===== config.mk =====
export PLATFORM = ihp-sg13g2
export DESIGN_NAME = reg_file_dbg_master
export DESIGN_NICKNAME = d
export VERILOG_FILES = /design/src/rtl/reg_file_dbg_pkg.sv /design/src/rtl/rf_dbg_rsp_slot.sv /design/src/rtl/reg_file_dbg_master.sv
export SDC_FILE = /design/constraint.sdc
export NUM_CORES = 1
export LEC_CHECK = 0
export BUFFER_PORTS_ARGS = -buffer_cell sg13g2_buf_2
export CORE_ASPECT_RATIO = 0.7
export CORE_MARGIN = 20
export CORE_UTILIZATION = 47
export DETAILED_ROUTE_END_ITERATION = 10
export PLACE_DENSITY = 0.88
export SLEW_MARGIN = 20
export SYNTH_ARGS = -nofsm -noshare
export SYNTH_HDL_FRONTEND = slang
export SYNTH_HIERARCHICAL = 1
export SYNTH_SLANG_ARGS = --single-unit
export TNS_END_PERCENT = 1

===== constraint.sdc =====
create_clock -name clk -period 1.3 [get_ports clk]
set_input_delay 0.065 -clock clk [delete_from_list [all_inputs] [get_ports clk]]
set_output_delay 0.065 -clock clk [all_outputs]
set_load 0.02 [all_outputs]

===== src/rtl/reg_file_dbg_pkg.sv =====
// ---------------------------------------------------------------------------
// reg_file_dbg_pkg
// Shared types and reset values for the register-file debug master.
//   dbg_op_e    : debug command opcodes as carried on cmd_op
//   dbg_state_e : states of the debug master FSM
//   RST_*       : reset values of the FSM state, latched opcode and cmd_ready
// ---------------------------------------------------------------------------
package reg_file_dbg_pkg;

   typedef enum logic [1:0] {
      OP_READ  = 2'd0,
      OP_WRITE = 2'd1,
      OP_DUMP  = 2'd2,
      OP_FILL  = 2'd3
   } dbg_op_e;

   typedef enum logic [2:0] {
      ST_IDLE = 3'd0,
      ST_RD   = 3'd1,
      ST_WR   = 3'd2,
      ST_DUMP = 3'd3,
      ST_FILL = 3'd4,
      ST_RESP = 3'd5
   } dbg_state_e;

   localparam dbg_state_e RST_STATE     = ST_IDLE;
   localparam dbg_op_e    RST_OP        = OP_READ;
   localparam logic       RST_CMD_READY = 1'b1;

endpackage


===== src/rtl/rf_dbg_rsp_slot.sv =====
// ---------------------------------------------------------------------------
// rf_dbg_rsp_slot
// Single-entry valid/ready holding register for one debug response.
// Ports:
//   clk, rst        clock, asynchronous active-low reset
//   i_load          capture i_addr/i_data/i_last/i_err and raise o_valid
//   i_ready         consumer accepts the held response when o_valid is high
//   o_valid         response present; payload stable until i_ready
//   o_addr/o_data/o_last/o_err  held response payload
// ---------------------------------------------------------------------------
module rf_dbg_rsp_slot
   import reg_file_dbg_pkg::*;
#(
   parameter int ADDR_W = 5,
   parameter int DATA_W = 64
) (
   input  logic              clk,
   input  logic              rst,
   input  logic              i_load,
   input  logic [ADDR_W-1:0] i_addr,
   input  logic [DATA_W-1:0] i_data,
   input  logic              i_last,
   input  logic              i_err,
   input  logic              i_ready,
   output logic              o_valid,
   output logic [ADDR_W-1:0] o_addr,
   output logic [DATA_W-1:0] o_data,
   output logic              o_last,
   output logic              o_err
);

   logic              r_valid;
   logic [ADDR_W-1:0] r_addr;
   logic [DATA_W-1:0] r_data;
   logic              r_last;
   logic              r_err;

   // The FSM only loads while the slot is empty, so load takes priority.
   always_ff @(posedge clk or negedge rst) begin
      if (!rst) begin
         r_valid <= 1'b0;
         r_addr  <= '0;
         r_data  <= '0;
         r_last  <= 1'b0;
         r_err   <= 1'b0;
      end else if (i_load) begin
         r_valid <= 1'b1;
         r_addr  <= i_addr;
         r_data  <= i_data;
         r_last  <= i_last;
         r_err   <= i_err;
      end else if (r_valid && i_ready) begin
         r_valid <= 1'b0;
      end
   end

   assign o_valid = r_valid;
   assign o_addr  = r_addr;
   assign o_data  = r_data;
   assign o_last  = r_last;
   assign o_err   = r_err;

endmodule


===== src/rtl/reg_file_dbg_master.sv =====
// ---------------------------------------------------------------------------
// reg_file_dbg_master
// Debug-side initiator for the register file. Turns READ / WRITE / DUMP /
// FILL debug commands into register-file read/write port cycles and returns
// results on a valid/ready response stream.
// Ports:
//   clk, rst                 clock, asynchronous active-low reset
//   cmd_valid/cmd_ready      command handshake; cmd_op/cmd_addr/cmd_data payload
//   rsp_valid/rsp_ready      response handshake; rsp_addr/rsp_data/rsp_last/rsp_err
//   rf_rd_addr, rf_rd_data   read port (combinational read data)
//   rf_wr_addr/data/enable   write port
//   busy                     FSM not idle
// ---------------------------------------------------------------------------
module reg_file_dbg_master
   import reg_file_dbg_pkg::*;
#(
   parameter int NUM_REGS      = 32,
   parameter int DATA_W        = 64,
   parameter int HARDWIRE_ZERO = 1,
   localparam int ADDR_W       = $clog2(NUM_REGS)
) (
   input  logic              clk,
   input  logic              rst,
   input  logic              cmd_valid,
   output logic              cmd_ready,
   input  logic [1:0]        cmd_op,
   input  logic [ADDR_W-1:0] cmd_addr,
   input  logic [DATA_W-1:0] cmd_data,
   output logic              rsp_valid,
   input  logic              rsp_ready,
   output logic [ADDR_W-1:0] rsp_addr,
   output logic [DATA_W-1:0] rsp_data,
   output logic              rsp_last,
   output logic              rsp_err,
   output logic [ADDR_W-1:0] rf_rd_addr,
   input  logic [DATA_W-1:0] rf_rd_data,
   output logic [ADDR_W-1:0] rf_wr_addr,
   output logic [DATA_W-1:0] rf_wr_data,
   output logic              rf_wr_enable,
   output logic              busy
);

   localparam int                CNT_W    = $clog2(NUM_REGS + 1);
   localparam logic [ADDR_W-1:0] LAST_IDX = ADDR_W'(NUM_REGS - 1);

   // Only matters when NUM_REGS is not a power of two.
   function automatic logic [ADDR_W-1:0] clamp_addr(input logic [ADDR_W-1:0] a);
      if (a > LAST_IDX) return LAST_IDX;
      return a;
   endfunction

   dbg_state_e        r_state, w_next_state;
   dbg_op_e           r_op;
   logic [ADDR_W-1:0] r_idx, w_idx_next;
   logic [DATA_W-1:0] r_data;
   logic [CNT_W-1:0]  r_cnt, w_cnt_next, w_cnt_inc;
   logic              r_fill_err, w_fill_err_next;

   logic              w_zero_blk;
   logic              w_accept;
   logic              w_rsp_fire;
   logic              w_load;
   logic [ADDR_W-1:0] w_ld_addr;
   logic [DATA_W-1:0] w_ld_data;
   logic              w_ld_last;
   logic              w_ld_err;

   assign w_zero_blk = (HARDWIRE_ZERO != 0) && (r_idx == '0);
   assign w_accept   = (r_state == ST_IDLE) && cmd_valid;
   assign w_rsp_fire = rsp_valid && rsp_ready;
   assign w_cnt_inc  = r_cnt + CNT_W'(!w_zero_blk);
   assign busy       = (r_state != ST_IDLE);

   // State register and latched command / index / fill bookkeeping
   always_ff @(posedge clk or negedge rst) begin
      if (!rst) begin
         r_state    <= RST_STATE;
         r_op       <= RST_OP;
         r_idx      <= '0;
         r_data     <= '0;
         r_cnt      <= '0;
         r_fill_err <= 1'b0;
      end else begin
         r_state <= w_next_state;
         if (w_accept) begin
            r_op       <= dbg_op_e'(cmd_op);
            r_idx      <= clamp_addr(cmd_addr);
            r_data     <= cmd_data;
            r_cnt      <= '0;
            r_fill_err <= 1'b0;
         end else begin
            r_idx      <= w_idx_next;
            r_cnt      <= w_cnt_next;
            r_fill_err <= w_fill_err_next;
         end
      end
   end

   // Next-state, port muxing and response-slot load
   always_comb begin
      w_next_state    = r_state;
      w_idx_next      = r_idx;
      w_cnt_next      = r_cnt;
      w_fill_err_next = r_fill_err;
      w_load          = 1'b0;
      w_ld_addr       = r_idx;
      w_ld_data       = r_data;
      w_ld_last       = 1'b1;
      w_ld_err        = 1'b0;
      cmd_ready       = 1'b0;
      rf_rd_addr      = '0;
      rf_wr_addr      = '0;
      rf_wr_data      = '0;
      rf_wr_enable    = 1'b0;

      case (r_state)
         ST_IDLE: begin
            cmd_ready = RST_CMD_READY;
            if (cmd_valid) begin
               case (dbg_op_e'(cmd_op))
                  OP_READ:  w_next_state = ST_RD;
                  OP_WRITE: w_next_state = ST_WR;
                  OP_DUMP:  w_next_state = ST_DUMP;
                  default:  w_next_state = ST_FILL;
               endcase
            end
         end

         ST_RD: begin
            rf_rd_addr   = r_idx;
            w_load       = 1'b1;
            w_ld_data    = rf_rd_data;
            w_next_state = ST_RESP;
         end

         ST_WR: begin
            rf_wr_addr   = r_idx;
            rf_wr_data   = r_data;
            rf_wr_enable = !w_zero_blk;
            w_load       = 1'b1;
            w_ld_err     = w_zero_blk;
            w_next_state = ST_RESP;
         end

         ST_DUMP: begin
            rf_rd_addr   = r_idx;
            w_load       = 1'b1;
            w_ld_data    = rf_rd_data;
            w_ld_last    = (r_idx == LAST_IDX);
            w_next_state = ST_RESP;
         end

         ST_FILL: begin
            rf_wr_addr   = r_idx;
            rf_wr_data   = r_data;
            rf_wr_enable = !w_zero_blk;
            if (r_idx == LAST_IDX) begin
               w_load       = 1'b1;
               w_ld_data    = DATA_W'(w_cnt_inc);
               w_ld_err     = r_fill_err || w_zero_blk;
               w_next_state = ST_RESP;
            end else begin
               w_idx_next      = r_idx + 1'b1;
               w_cnt_next      = w_cnt_inc;
               w_fill_err_next = r_fill_err || w_zero_blk;
            end
         end

         ST_RESP: begin
            // A non-final DUMP response loops back for the next register.
            if (w_rsp_fire) begin
               if ((r_op == OP_DUMP) && !rsp_last) begin
                  w_idx_next   = r_idx + 1'b1;
                  w_next_state = ST_DUMP;
               end else begin
                  w_next_state = ST_IDLE;
               end
            end
         end

         default: w_next_state = ST_IDLE;
      endcase
   end

   rf_dbg_rsp_slot #(
      .ADDR_W (ADDR_W),
      .DATA_W (DATA_W)
   ) u_rsp_slot (
      .clk     (clk),
      .rst     (rst),
      .i_load  (w_load),
      .i_addr  (w_ld_addr),
      .i_data  (w_ld_data),
      .i_last  (w_ld_last),
      .i_err   (w_ld_err),
      .i_ready (rsp_ready),
      .o_valid (rsp_valid),
      .o_addr  (rsp_addr),
      .o_data  (rsp_data),
      .o_last  (rsp_last),
      .o_err   (rsp_err)
   );

endmodule


**After elaboration in Yosys (flattened, before gate mapping)**

Index checks and enable logic that the tools add are counted.

- Flip-flop bits (word level): 153
- Bits in latches: 0
- Bits in writable memories: 0
- Memory bits (read-only): 0
- Output and inout bits: 149
- Logic and storage cells: 79
- Memories kept: 0

- Add/subtract/negate cells: 2
- Multipliers: 0
- Div/mod/pow operators: 0
- Magnitude comparators: 0
- Equality and inequality tests: 16
- Shift operators: 0
- Muxes and demuxes: 31
- Bitwise logic cells: 0
- Reductions and logical operators: 19

Operators with widths:

| cell | count |
|---|---|
| $mux 64 | 2 |
| $pmux 64 s2 | 1 |
| $mux 5 | 6 |
| $mux 6 | 3 |
| $pmux 3 s4 | 1 |
| $mux 1 | 10 |
| $pmux 5 s2 | 1 |
| $mux 3 | 3 |
| $pmux 3 s3 | 1 |
| $add 6x1->6 | 1 |
| $eq 3x2->1 const B | 2 |
| $eq 3x3->1 const B | 2 |
| $ne 2x2->1 const B | 3 |
| $ne 3x3->1 const B | 2 |
| $reduce_bool 3->1 | 2 |
| $add 5x1->5 const B | 1 |
| $eq 5x5->1 const B | 1 |
| $logic_not 5->1 | 1 |
| $eq 2x2->1 const B | 2 |
| $pmux 1 s2 | 2 |
| $reduce_and 4->1 | 1 |
| $reduce_bool 2->1 | 2 |
| $reduce_or 2->1 | 2 |
| $eq 3x1->1 const B | 1 |
| other kinds (12) | 15 |

**Depth between registers and ports, before layout**

Gate-level depths: netlist of the first run.

- Depth after elaboration: 6
- Mapped depth: 10

**By module**

The synthesis of the first run kept the hierarchy.

By module, submodules not included:

| module | times used | cells each | area an instance (µm²) |
|---|---|---|---|
| reg_file_dbg_master | 1 | 522 | 8722.9 |
| rf_dbg_rsp_slot | 1 | 153 | 5200.1 |

**Worst setup path after synthesis of the first run**

No wires, ideal clock.

- Path kind: register to register
- From: reg r_idx[2]
- To: reg u_rsp_slot.r_last (netlist: u_rsp_slot/o_last)
- Setup time: 0.122 ns
- Data arrival time: 1.164 ns
- Required time: 1.178 ns
- Path slack: 0.013 ns
- Cell stages (with the launch flop): 9
- Period minus slack after synthesis: 1.287 ns
- Cells stage by stage: dfrbpq_1 > and3_1 > buf_8 > nand3_1 > and2_1 > nor2_1 > buf_16 > buf_16 > mux2_1

- Cells in the longest elaborated chain, start to end: 3

RTL lines:

| element | RTL line | RTL |
|---|---|---|
| start, declared | reg_file_dbg_master.sv:54 | `logic [ADDR_W-1:0] r_idx, w_idx_next;` |
| start signal, assigned | reg_file_dbg_master.sv:87 | `r_idx <= clamp_addr(cmd_addr);` |
| start signal, assigned | reg_file_dbg_master.sv:92 | `r_idx <= w_idx_next;` |
| $eq 5x5->1 | reg_file_dbg_master.sv:157 | `if (r_idx == LAST_IDX) begin` |
| $mux 1 | reg_file_dbg_master.sv:157 |  |
| $pmux 1 s2 | reg_file_dbg_master.sv:116 | `case (r_state)` |
| net w_load | reg_file_dbg_master.sv:62 | `logic w_load;` |
| end signal, assigned | rf_dbg_rsp_slot.sv:50 | `r_last <= i_last;` |
| end, declared | rf_dbg_rsp_slot.sv:35 | `logic r_last;` |

The timed path passes the listed nets, and every way through them passes these cells.
A chain may end at the register's enable or synchronous reset.

**Worst setup path after layout of the first run**

- From: reg r_state[2]
- To: out rf_wr_data[39]

- Cells in the longest elaborated chain, start to end: 3

RTL lines:

| element | RTL line | RTL |
|---|---|---|
| start, declared | reg_file_dbg_master.sv:52 | `dbg_state_e r_state, w_next_state;` |
| start signal, assigned | reg_file_dbg_master.sv:84 | `r_state <= w_next_state;` |
| $eq 3x3->1 / $eq 3x2->1 (equally long branches) | reg_file_dbg_master.sv:116 |  |
| $reduce_or 2->1 (no source line) (*) | - |  |
| $mux 64 (*) | reg_file_dbg_master.sv:116 |  |
| end, declared | reg_file_dbg_master.sv:38 | `output logic [DATA_W-1:0] rf_wr_data,` |

Every way passes the cells marked *; elsewhere a longest branch is shown, timed or not.

==> results.md, run 1 <==
* GRT Residual Overflow at 0
* Count leader, synth: dfrbpq_1
* Routed Antenna Nets at 0
* Final net count at approximately 1400
* RSZ-0062 raised after global routing: yes
* Synth Register Bits at around 150
* Boundary Pins at 288
* Initial antenna violation count at 0
* Setup Viol. Count Final at between 70 and 80
* Failing checks: max-fanout violations, negative setup slack
* Metal4 routed WL at 2480 um
* Main synth FF type: dfrbpq_1
* GPL Wtd Cong at between 0.6 and 0.7
* Max_cap viols at 0
* Yosys top cell by area: dfrbpq_1
* Synth area leaders: dfrbpq_1 54%, mux2_1 18%, a22oi_1 5.3%, and2_1 5.0%, buf_16 2.9%
* Outcome: finished, violations left
* CTS tree: done
* Crit-path slowest cell: dfrbpq_2
* Sink Count at around 150
* DR vias at approximately 7500
* Leakage power at 718 nW
* DRC viols at 0
* Critical path class: register to output port
* Peak per-stage delay on the critical path at approximately 0.20 ns
* Area grow syn2layout at 53.7%
* PortBufs at 287
* Synth top cells by count: 153 x dfrbpq_1, 136 x mux2_1, 77 x and2_1, 70 x inv_1, 68 x a22oi_1
* Sequential power share at 0.401
* Post-Syn Area at between 10000 and 15000 sq um
* Worst path arrival time at 1.36 ns
* Highest routed metal layer: Metal5
* Setup ws final at -0.125 ns
* Setup TNS at -5.96 ns
* Iter 0 DRT Violations at around 470
* Clock network fraction of design power at 0.205
* Total GRT Usage at 0.123
* TritonCTS Buffers at approximately 50
* CP Launch Type: register
* # diodes at 0
* Layout cell share with drive strength beyond 1 at 0.351
* Slew headroom at 0.897
* Min Tclk post-route at between 1 and 1.5 ns
* Die Span Y at approximately 180 um
* Syn_area_per_cell at between 20 and 25 sq um
* Pwr dens at roughly 1200 nW/um^2
* Cell variety after synth at 33
* Core box area at ~29000 sq um
* Area of the multi-input gates at 5140 sq um
* Ys Warns at 4
* Max clock buf depth at 3
* Pint at around 18 mW
* Sw Share at 0.295
* Switch Pwr at 7.72 mW
* Max-fanout violation count at 1
* Metal2 wire length at 23200 um
* Vias/cell at approximately 6.2
* Peak supply drop at about 0.037 V
* Cells along the critical path: buf_8 > xnor2_1 > nor2_2 > buf_8 > buf_8 > and2_1 > buf_8
* Wire per inst at around 36 um
* Hold WC Path Type: input pin to register
* DRT Pass-1 Iters at 4
* Vias in the first global route at ~7600
* Final Hold Violating Endpoints at 0
* Tot Pwr at around 26 mW
* Post-Route WL at roughly 44000 um
* Clk root buf: buf_8
* Worst-path clk slew at 0.03 ns
* Least-Margin Pin Slew at about 0.26 ns
* Period utilisation layout at 1.10
* Highest clock rate at 0.702 GHz
* Seq/Total Area, Yosys at 0.538
* Top-area cell type share of the netlist area at 0.538
* Metal3 wire len at between 15000 and 20000 um
* Largest net degree at the start of global routing at 17
* First-pass GRT wire length at around 62000 um
* Combinational share of power at 0.394
* Clock insertion delay at the later pin of the skew report at 0.38 ns
* Row count at 37
* Req. time, crit path at 1.24 ns
* Syn Nets at 814
* H-tree levels at 5
* Crit path capture type: output port
* Initial core utilization at 0.485
* Most frequent CP cell: buf_8
* Max Slew Vio Count at 0
* Mapped Cells at slightly below 700
* Fillers at about 1100
* Die width at ~250 um
* Skew final at 0.0172 ns
* N_taps at 0
* Die ar. at between 40000 and 50000 sq um
* Register area at about 7500 sq um
* Post-DP HPWL at roughly 28000 um
* CP max FO at 7
power groups by stage:
stage	Sequential (mW)	Clock, mW	Combinational (mW)
after floorplan	10.6	0	5.52
after global placement	10.4	0	8.21
after detailed placement	10.4	0	8.44
after CTS	10.4	5.33	9.39
after global routing	10.6	5.60	11.0
final	10.5	5.38	10.3
layout by cell type (no fill, tap or decap), drive strengths merged:
cell and n:
nor2b 4, dlygate4sd3 131, a21oi 18, mux2 138, or2 3, a21o 5, o21ai 20, dfrbpq 153
or4 1, nand3 8, xor2 2, nor4 2, and2 77, xnor2 6, inv 77, a22oi 68
buf 459, and4 1, nor2 11, nor3 8, nand2 18, nand2b 4, nand3b 1, nand4 5
and3 1
kinds of logic (layout without fill, tap and decap cells):
kind of cell           Yosys count  in the layout  share of synthesized area
AO/OA/AOI/OAI                  111            111                     0.0831
XOR/XNOR                         8              8                    0.00834
buffers and inverters          121            667                     0.0958
flip-flops                     153            153                      0.538
multiplexers                   138            138                      0.180
AND/OR/NAND/NOR                144            144                     0.0943
area by class of cell:
class | count | area share
clock buffers | 49 | 0.0703
clock inverters | 7 | 0.00178
inverters | 70 | 0.0178
multi-input cells | 401 | 0.240
flip-flops and latches | 153 | 0.350
repair buffers | 541 | 0.320
per-stage QoR:
step / utilization / hold slack [ns] / worst slack (ns) / area (sq um) / std cells
floorplan: - / 0.162 / 0.0134 / 13900 / 675
global placement: 0.586 / 0.253 / 0.00793 / 16800 / 1026
detailed placement: 0.586 / 0.255 / -0.0610 / 16800 / 1026
CTS: 0.729 / 0.00117 / -0.139 / 21000 / 1220
global route: 0.745 / 0.0200 / -0.208 / 21400 / 1221
finish: 0.745 / 0.0141 / -0.125 / 21400 / 1221
critical path: cells and delay by family (launching register included):
| kind | cells | cell delay, ns |
|---|---|---|
| flops | 1 | 0.20 |
| buf+inv | 4 | 0.41 |
| simple gates | 2 | 0.26 |
| xor+xnor | 1 | 0.12 |
per-layer routing:
metal	vias to the layer above	GRT usage
Metal1	3530	-
Metal2	3662	0.309
Metal3	342	0.186
Metal4	8	0.0113
Metal5	-	0.000304
what timing repair did:
action                                  4_1_cts  5_1_grt
setup buffers                                 8        0
pin swaps                                     2       16
resized for setup                            52       48
endpoints found under the setup margin      116      137
hold buffers                                130        1
endpoints found under the hold margin       130        1
path summary, 6_finish.rpt:
check | start | to | slack [ns] | cells past startpoint
worst min register to register | u_rsp_slot/o_data[23]$_DFFE_PN0P_ | u_rsp_slot/o_data[23]$_DFFE_PN0P_ | 0.32 | 1
min in group asynchronous | rst | r_op[0]$_DFFE_PN0P_ | 0.08 | 2
worst max register to register | r_state[2]$_DFFE_PN0P_ | u_rsp_slot/o_data[44]$_DFFE_PN0P_ | -0.01 | 9
worst max-delay path | r_state[2]$_DFFE_PN0P_ | rf_wr_data[39] | -0.13 | 7
worst min-delay path | rf_rd_data[63] | u_rsp_slot/o_data[63]$_DFFE_PN0P_ | 0.01 | 4
max in group asynchronous | rst | r_data[32]$_DFFE_PN0P_ | 0.84 | 3
state kept, by name (all words and copies together), names as in the netlist:
| signal | count |
|---|---|
| u_rsp_slot/o_valid | 1 |
| r_fill_err | 1 |
| r_data | 64 |
| r_op | 2 |
| r_idx | 5 |
| u_rsp_slot/o_last | 1 |
| u_rsp_slot/o_addr | 5 |
| r_state | 3 |
| u_rsp_slot/o_err | 1 |
| r_cnt | 6 |
| u_rsp_slot/o_data | 64 |
Power figures use the tool's default switching activity.
==> run 2: changes to the inputs <==
REMOVE_ABC_BUFFERS = 1   (was unset)
==> results.md, run 2 (same netlist as run 1, synthesis figures left out) <==
* RSZ-0062 raised after global routing: yes
* Peak per-stage delay on the critical path at 0.26 ns
* Die width at 246 um
* CP max FO at 8
* Post-Route WL at about 47000 um
* Highest clock rate at around 0.70 GHz
* Row count at 37
* Tot Pwr at around 27 mW
* Max-fanout violation count at 1
* CP Launch Type: register
* Layout cell share with drive strength beyond 1 at 0.362
* Max_cap viols at 0
* Sink Count at roughly 150
* Design area at 21400 sq um
* Min Tclk post-route at roughly 1.4 ns
* Skew final at ~0.015 ns
* Worst Path Buf+Inv at 4
* Req. time, crit path at between 1.5 and 2 ns
* Worst-path clk slew at 0.03 ns
* Max clock buf depth at 3
* # diodes at 0
* DRT Pass-1 Iters at 5
* Pwr dens at ~1200 nW/um^2
* Initial antenna violation count at 0
* Outcome: finished, violations left
* Commonest non-fill, non-tap cell in the layout: buf_2
* Final Hold Violating Endpoints at 0
* Wire per inst at roughly 38 um
* Crit. Startpoint: r_state[1]$_DFFE_PN0P_
* TritonCTS Buffers at approximately 50
* CTS tree: done
* Die Span Y at approximately 180 um
* CP top delay family: buffers and inverters
* Most frequent cells in the layout: 280 x buf_2, 150 x dfrbpq_1, 136 x mux2_1
* Total GRT Usage at 0.127
* Leakage power at 723 nW
* Hold slack at roughly 0.015 ns
* N_taps at 0
* Post-DP HPWL at ~29000 um
* Worst path arrival time at between 1.5 and 2 ns
* Post-Place Cell Area at 16700 sq um
* Core box area at around 29000 sq um
* Area grow syn2layout at 53.6%
* Fillers at around 1100
* Largest net degree at the start of global routing at 17
* First-pass GRT wire length at about 64000 um
* GRT Residual Overflow at 0
* Worst hold start: rf_rd_data[34]
* H-tree levels at 5
* Period utilisation layout at 1.09
* Iter 0 DRT Violations at about 650
* Clk root buf: buf_8
* Crit-path slowest cell: nor2_2
* Initial core utilization at 0.485
* Clock insertion delay at the later pin of the skew report at between 0.3 and 0.4 ns
* Vias in the first global route at approximately 7700
* Setup Viol. Count Final at between 70 and 80
* Max Slew Vio Count at 0
* Die ar. at 45200 sq um
* Least-Margin Pin Slew at 0.324 ns
* Final Core Density at 0.745
* Setup ws final at -0.121 ns
* Final net count at roughly 1400
* Peak supply drop at 0.0191 V
* Failing checks: max-fanout violations, negative setup slack
* Routed Antenna Nets at 0
* Post-place setup slack at -0.0478 ns
* Reg-to-Reg Start: r_state[1]$_DFFE_PN0P_
* Cells along the critical path: buf_1 > nor2_2 > and4_1 > nor2_2 > buf_2 > buf_1 > a22oi_1 > inv_1 > mux2_1
* Crit path capture type: register
* Hold WC Path Type: input pin to register
* DR vias at approximately 7800
* Slew headroom at 0.871
* Boundary Pins at ~290
* PortBufs at around 290
* Critical path class: register to register
* Vias/cell at ~6.4
* DRC viols at 0
* GPL Wtd Cong at approximately 0.65
-- run 2: worst register-to-register path: stages, from the launching register on --
cell and delay, ns:
dfrbpq_2 0.20, buf_1 0.08, nor2_2 0.04, and4_1 0.10
nor2_2 0.26, buf_2 0.23, buf_1 0.12, a22oi_1 0.09
inv_1 0.07, mux2_1 0.11
-- run 2: what timing repair did --
action | 4_1_cts | 5_1_grt
hold buffers | 119 | 2
setup buffers | 13 | 1
setup endpoints to repair | 114 | 209
pin swaps | 3 | 9
endpoints found under the hold margin | 119 | 2
resized for setup | 56 | 76
-- run 2: cell type report --
| class | count | area [sq um] | share of cell area |
|---|---|---|---|
| Sequential cell | 153 | 7500 | 0.351 |
| Timing Repair Buffer | 538 | 6810 | 0.318 |
| Multi-Input combinational cell | 401 | 5160 | 0.241 |
| Clock buffer | 49 | 1500 | 0.0703 |
| Inverter | 70 | 383 | 0.0179 |
| Clock inverter | 7 | 38.1 | 0.00178 |
-- run 2: layer usage --
layer,routed length [um],track usage,vias up
Metal4,3420,0.0113,10
Metal3,19900,0.197,435
Metal5,47,0,-
Metal1,-,-,3518
Metal2,23100,0.313,3799
-- run 2: final timing paths --
kind,endpoint,slack (ns),cells past startpoint
min reg2reg,r_fill_err$_DFFE_PN0P_,0.30,2
min,u_rsp_slot/o_data[34]$_DFFE_PN0P_,0.01,4
max,u_rsp_slot/o_data[26]$_DFFE_PN0P_,-0.12,9
max reg2reg,u_rsp_slot/o_data[26]$_DFFE_PN0P_,-0.12,9
max in group asynchronous,u_rsp_slot/o_data[19]$_DFFE_PN0P_,0.71,3
min in group asynchronous,r_cnt[3]$_DFFE_PN0P_,0.07,2
-- run 2: metrics by stage --
step,setup TNS [ns],cells
after floorplan,-287.66,624
after global placement,0,1031
after detailed placement,-0.435,1031
after CTS,-6.39,1219
after global routing,-13.73,1218
final,-6.37,1218
-- run 2: where the power goes --
part           switching (mW)  internal [mW]
Clock                    1.72           3.66
Sequential               1.10           9.39
Combinational            5.09           5.53
==> run 3: changes to the inputs <==
--- a/config.mk
+++ b/config.mk
@@ -11,4 +11,5 @@
 export CORE_UTILIZATION = 47
 export DETAILED_ROUTE_END_ITERATION = 10
+export GPL_TIMING_DRIVEN = 0
 export PLACE_DENSITY = 0.88
 export REMOVE_ABC_BUFFERS = 1
==> constraint.sdc (replaced) <==
create_clock -name clk -period 1.3 [get_ports clk]
set_input_delay 0.065 -clock clk [delete_from_list [all_inputs] [get_ports clk]]
set_output_delay 0.065 -clock clk [all_outputs]
set_load 0.05 [all_outputs]
==> results.md, run 3 (same netlist as run 1, synthesis figures left out) <==
* Initial core utilization at 0.485
* Setup ws final at -0.182 ns
* First-pass GRT wire length at slightly above 70000 um
* Pint at around 20 mW
* RSZ-0062 raised after global routing: yes
* CP max FO at 6
* Sequential power share at 0.344
* Core box area at roughly 29000 sq um
* Metal3 wire len at around 21000 um
* Final Core Density at 0.785
* Critical path class: register to register
* Failing checks: max-fanout violations, negative setup slack
* Most frequent cells in the layout: 228 x buf_2, 145 x dfrbpq_1, 136 x mux2_1
* Crit. Startpoint: r_idx[1]$_DFFE_PN0P_
* N_taps at 0
* Final Hold Violating Endpoints at 0
* CTS tree: done
* Max_cap viols at 0
* Clk root buf: buf_8
* Reg2Reg Depth at 13
* Row count at 37
* Post-DP HPWL at 29700 um
* Period utilisation layout at 1.14
* Skew final at 0.0108 ns
* Metal2 wire length at 26000 um
* Min Tclk post-route at roughly 1.5 ns
* Cells along the critical path: and3_1 > buf_8 > buf_2 > nand3_1 > buf_1 > buf_1 > buf_1 > buf_1 > buf_2 > a21oi_2 > a21oi_2 > a21o_1 > mux2_1
* Highest clock rate at ~0.67 GHz
* Crit-path slowest cell: dfrbpq_2
* DR vias at 8105
* R2R Setup Slk at -0.18 ns
* Most frequent CP cell: buf_1
* Cell count after placement at 1007
* Clock insertion delay at the later pin of the skew report at between 0.3 and 0.4 ns
* Post-place setup slack at -0.919 ns
* Pwr dens at roughly 1400 nW/um^2
* Iter 0 DRT Violations at between 700 and 800
* Largest net degree at the start of global routing at 17
* Post-Route WL at 50900 um
* Post-Place Cell Area at roughly 16000 sq um
* GPL Wtd Cong at between 0.6 and 0.7
* Clock network fraction of design power at 0.179
* Initial antenna violation count at 0
* Peak supply drop at 0.0272 V
* Crit path capture type: register
* GRT Residual Overflow at 0
* Switch Pwr at 10.6 mW
* Reg-to-Reg Start: r_idx[1]$_DFFE_PN0P_
* Total GRT Usage at 0.144
* Max-fanout violation count at 1
* Worst path arrival time at approximately 1.7 ns
* Setup Viol. Count Final at 134
* Final net count at ~1400
* DRT Pass-1 Iters at 5
* DRC viols at 0
* Max Slew Vio Count at 0
* CP Launch Type: register
* Reg2reg end: u_rsp_slot/o_data[4]$_DFFE_PN0P_
* PortBufs at 287
* Hold WC Path Type: input pin to register
* Req. time, crit path at between 1.5 and 2 ns
* # diodes at 0
* Layout cell share with drive strength beyond 1 at 0.379
* Outcome: finished, violations left
* Leakage power at approximately 700 nW
* Die Span Y at 184 um
* Slew headroom at 0.879
* Wire per inst at just over 40 um
* Max clock buf depth at 3
* Vias in the first global route at between 8000 and 9000
* Sw Share at 0.346
* Vias/cell at approximately 6.6
* Worst-path clk slew at 0.03 ns
* Peak per-stage delay on the critical path at between 0.15 and 0.2 ns
* H-tree levels at 5
* Die width at 246 um
* Sink Count at approximately 150
* Final Non-Filler Cells at between 1000 and 1500
* Setup crit end: u_rsp_slot/o_data[4]$_DFFE_PN0P_
* Metal4 routed WL at about 3800 um
* Design area at between 20000 and 25000 sq um
* Combinational share of power at 0.477
* Area grow syn2layout at 62.0%
* Routed Antenna Nets at 0
* Commonest non-fill, non-tap cell in the layout: buf_2
* Die ar. at approximately 45000 sq um
* Setup TNS at -12.90 ns
* TritonCTS Buffers at 49
* Least-Margin Pin Slew at about 0.30 ns
* Boundary Pins at about 290
run 3: how the worst min path moves through the flow:
stage                   startpoint                                 to  slack [ns]  depth (start not counted)
global placement       cmd_data[5]              r_data[5]$_DFFE_PN0P_        0.25                          2
floorplan                      rst               r_cnt[0]$_DFFE_PN0P_        0.16                          0
finish              rf_rd_data[47]  u_rsp_slot/o_data[47]$_DFFE_PN0P_        0.01                          4
CTS                 rf_rd_data[51]  u_rsp_slot/o_data[51]$_DFFE_PN0P_    0.000004                          4
global route         rf_rd_data[1]   u_rsp_slot/o_data[1]$_DFFE_PN0P_      0.0007                          4
detailed placement    cmd_data[46]             r_data[46]$_DFFE_PN0P_        0.25                          2
run 3: timing repair:
| action | in CTS | in global routing |
|---|---|---|
| resized for setup | 310 | 66 |
| endpoints found under the hold margin | 126 | 0 |
| setup buffers | 37 | 14 |
| hold buffers | 126 | 0 |
| pin swaps | 34 | 21 |
| endpoints found under the setup margin | 222 | 208 |
run 3: final cells by class:
| type | instances | area (sq um) |
|---|---|---|
| flip-flops and latches | 153 | 7510 |
| clock buffers | 49 | 1500 |
| fillers | 895 | 6170 |
| repair buffers | 548 | 7920 |
| multi-input cells | 401 | 5210 |
| clock inverters | 7 | 38.1 |
| inverters | 70 | 383 |
run 3: routing by layer:
layer	global-route usage	share of wire	vias up
Metal1	-	-	3573
Metal3	0.212	0.41	526
Metal4	0.0156	0.076	4
Metal5	0	0.00018	-
Metal2	0.370	0.51	4002
run 3: worst max-delay path: cells and delay by family (launching register included):
kind	cells	cell delay (ns)
AO/OA/AOI/OAI	3	0.24
buffers and inverters	7	0.56
flip-flops	1	0.19
multiplexers	1	0.11
AND/OR/NAND/NOR	2	0.27
run 3: per-stage QoR:
stage	hold WS (ns)	total power [mW]
after global routing	0.000723	31.5
final	0.0133	30.5
after detailed placement	0.254	20.5
after global placement	0.253	19.7
after floorplan	0.162	16.9
after CTS	0.00000441	29.1
run 3: power by group through the flow:
stage                     Sequential (mW)  Combinational [mW]  Clock [mW]
final                                10.5                14.6        5.45
after global routing                 10.6                15.2        5.65
after CTS                            10.4                13.4        5.34
after detailed placement             10.4                10.1           0
after global placement               10.3                9.38           0
after floorplan                      11.7                5.29           0
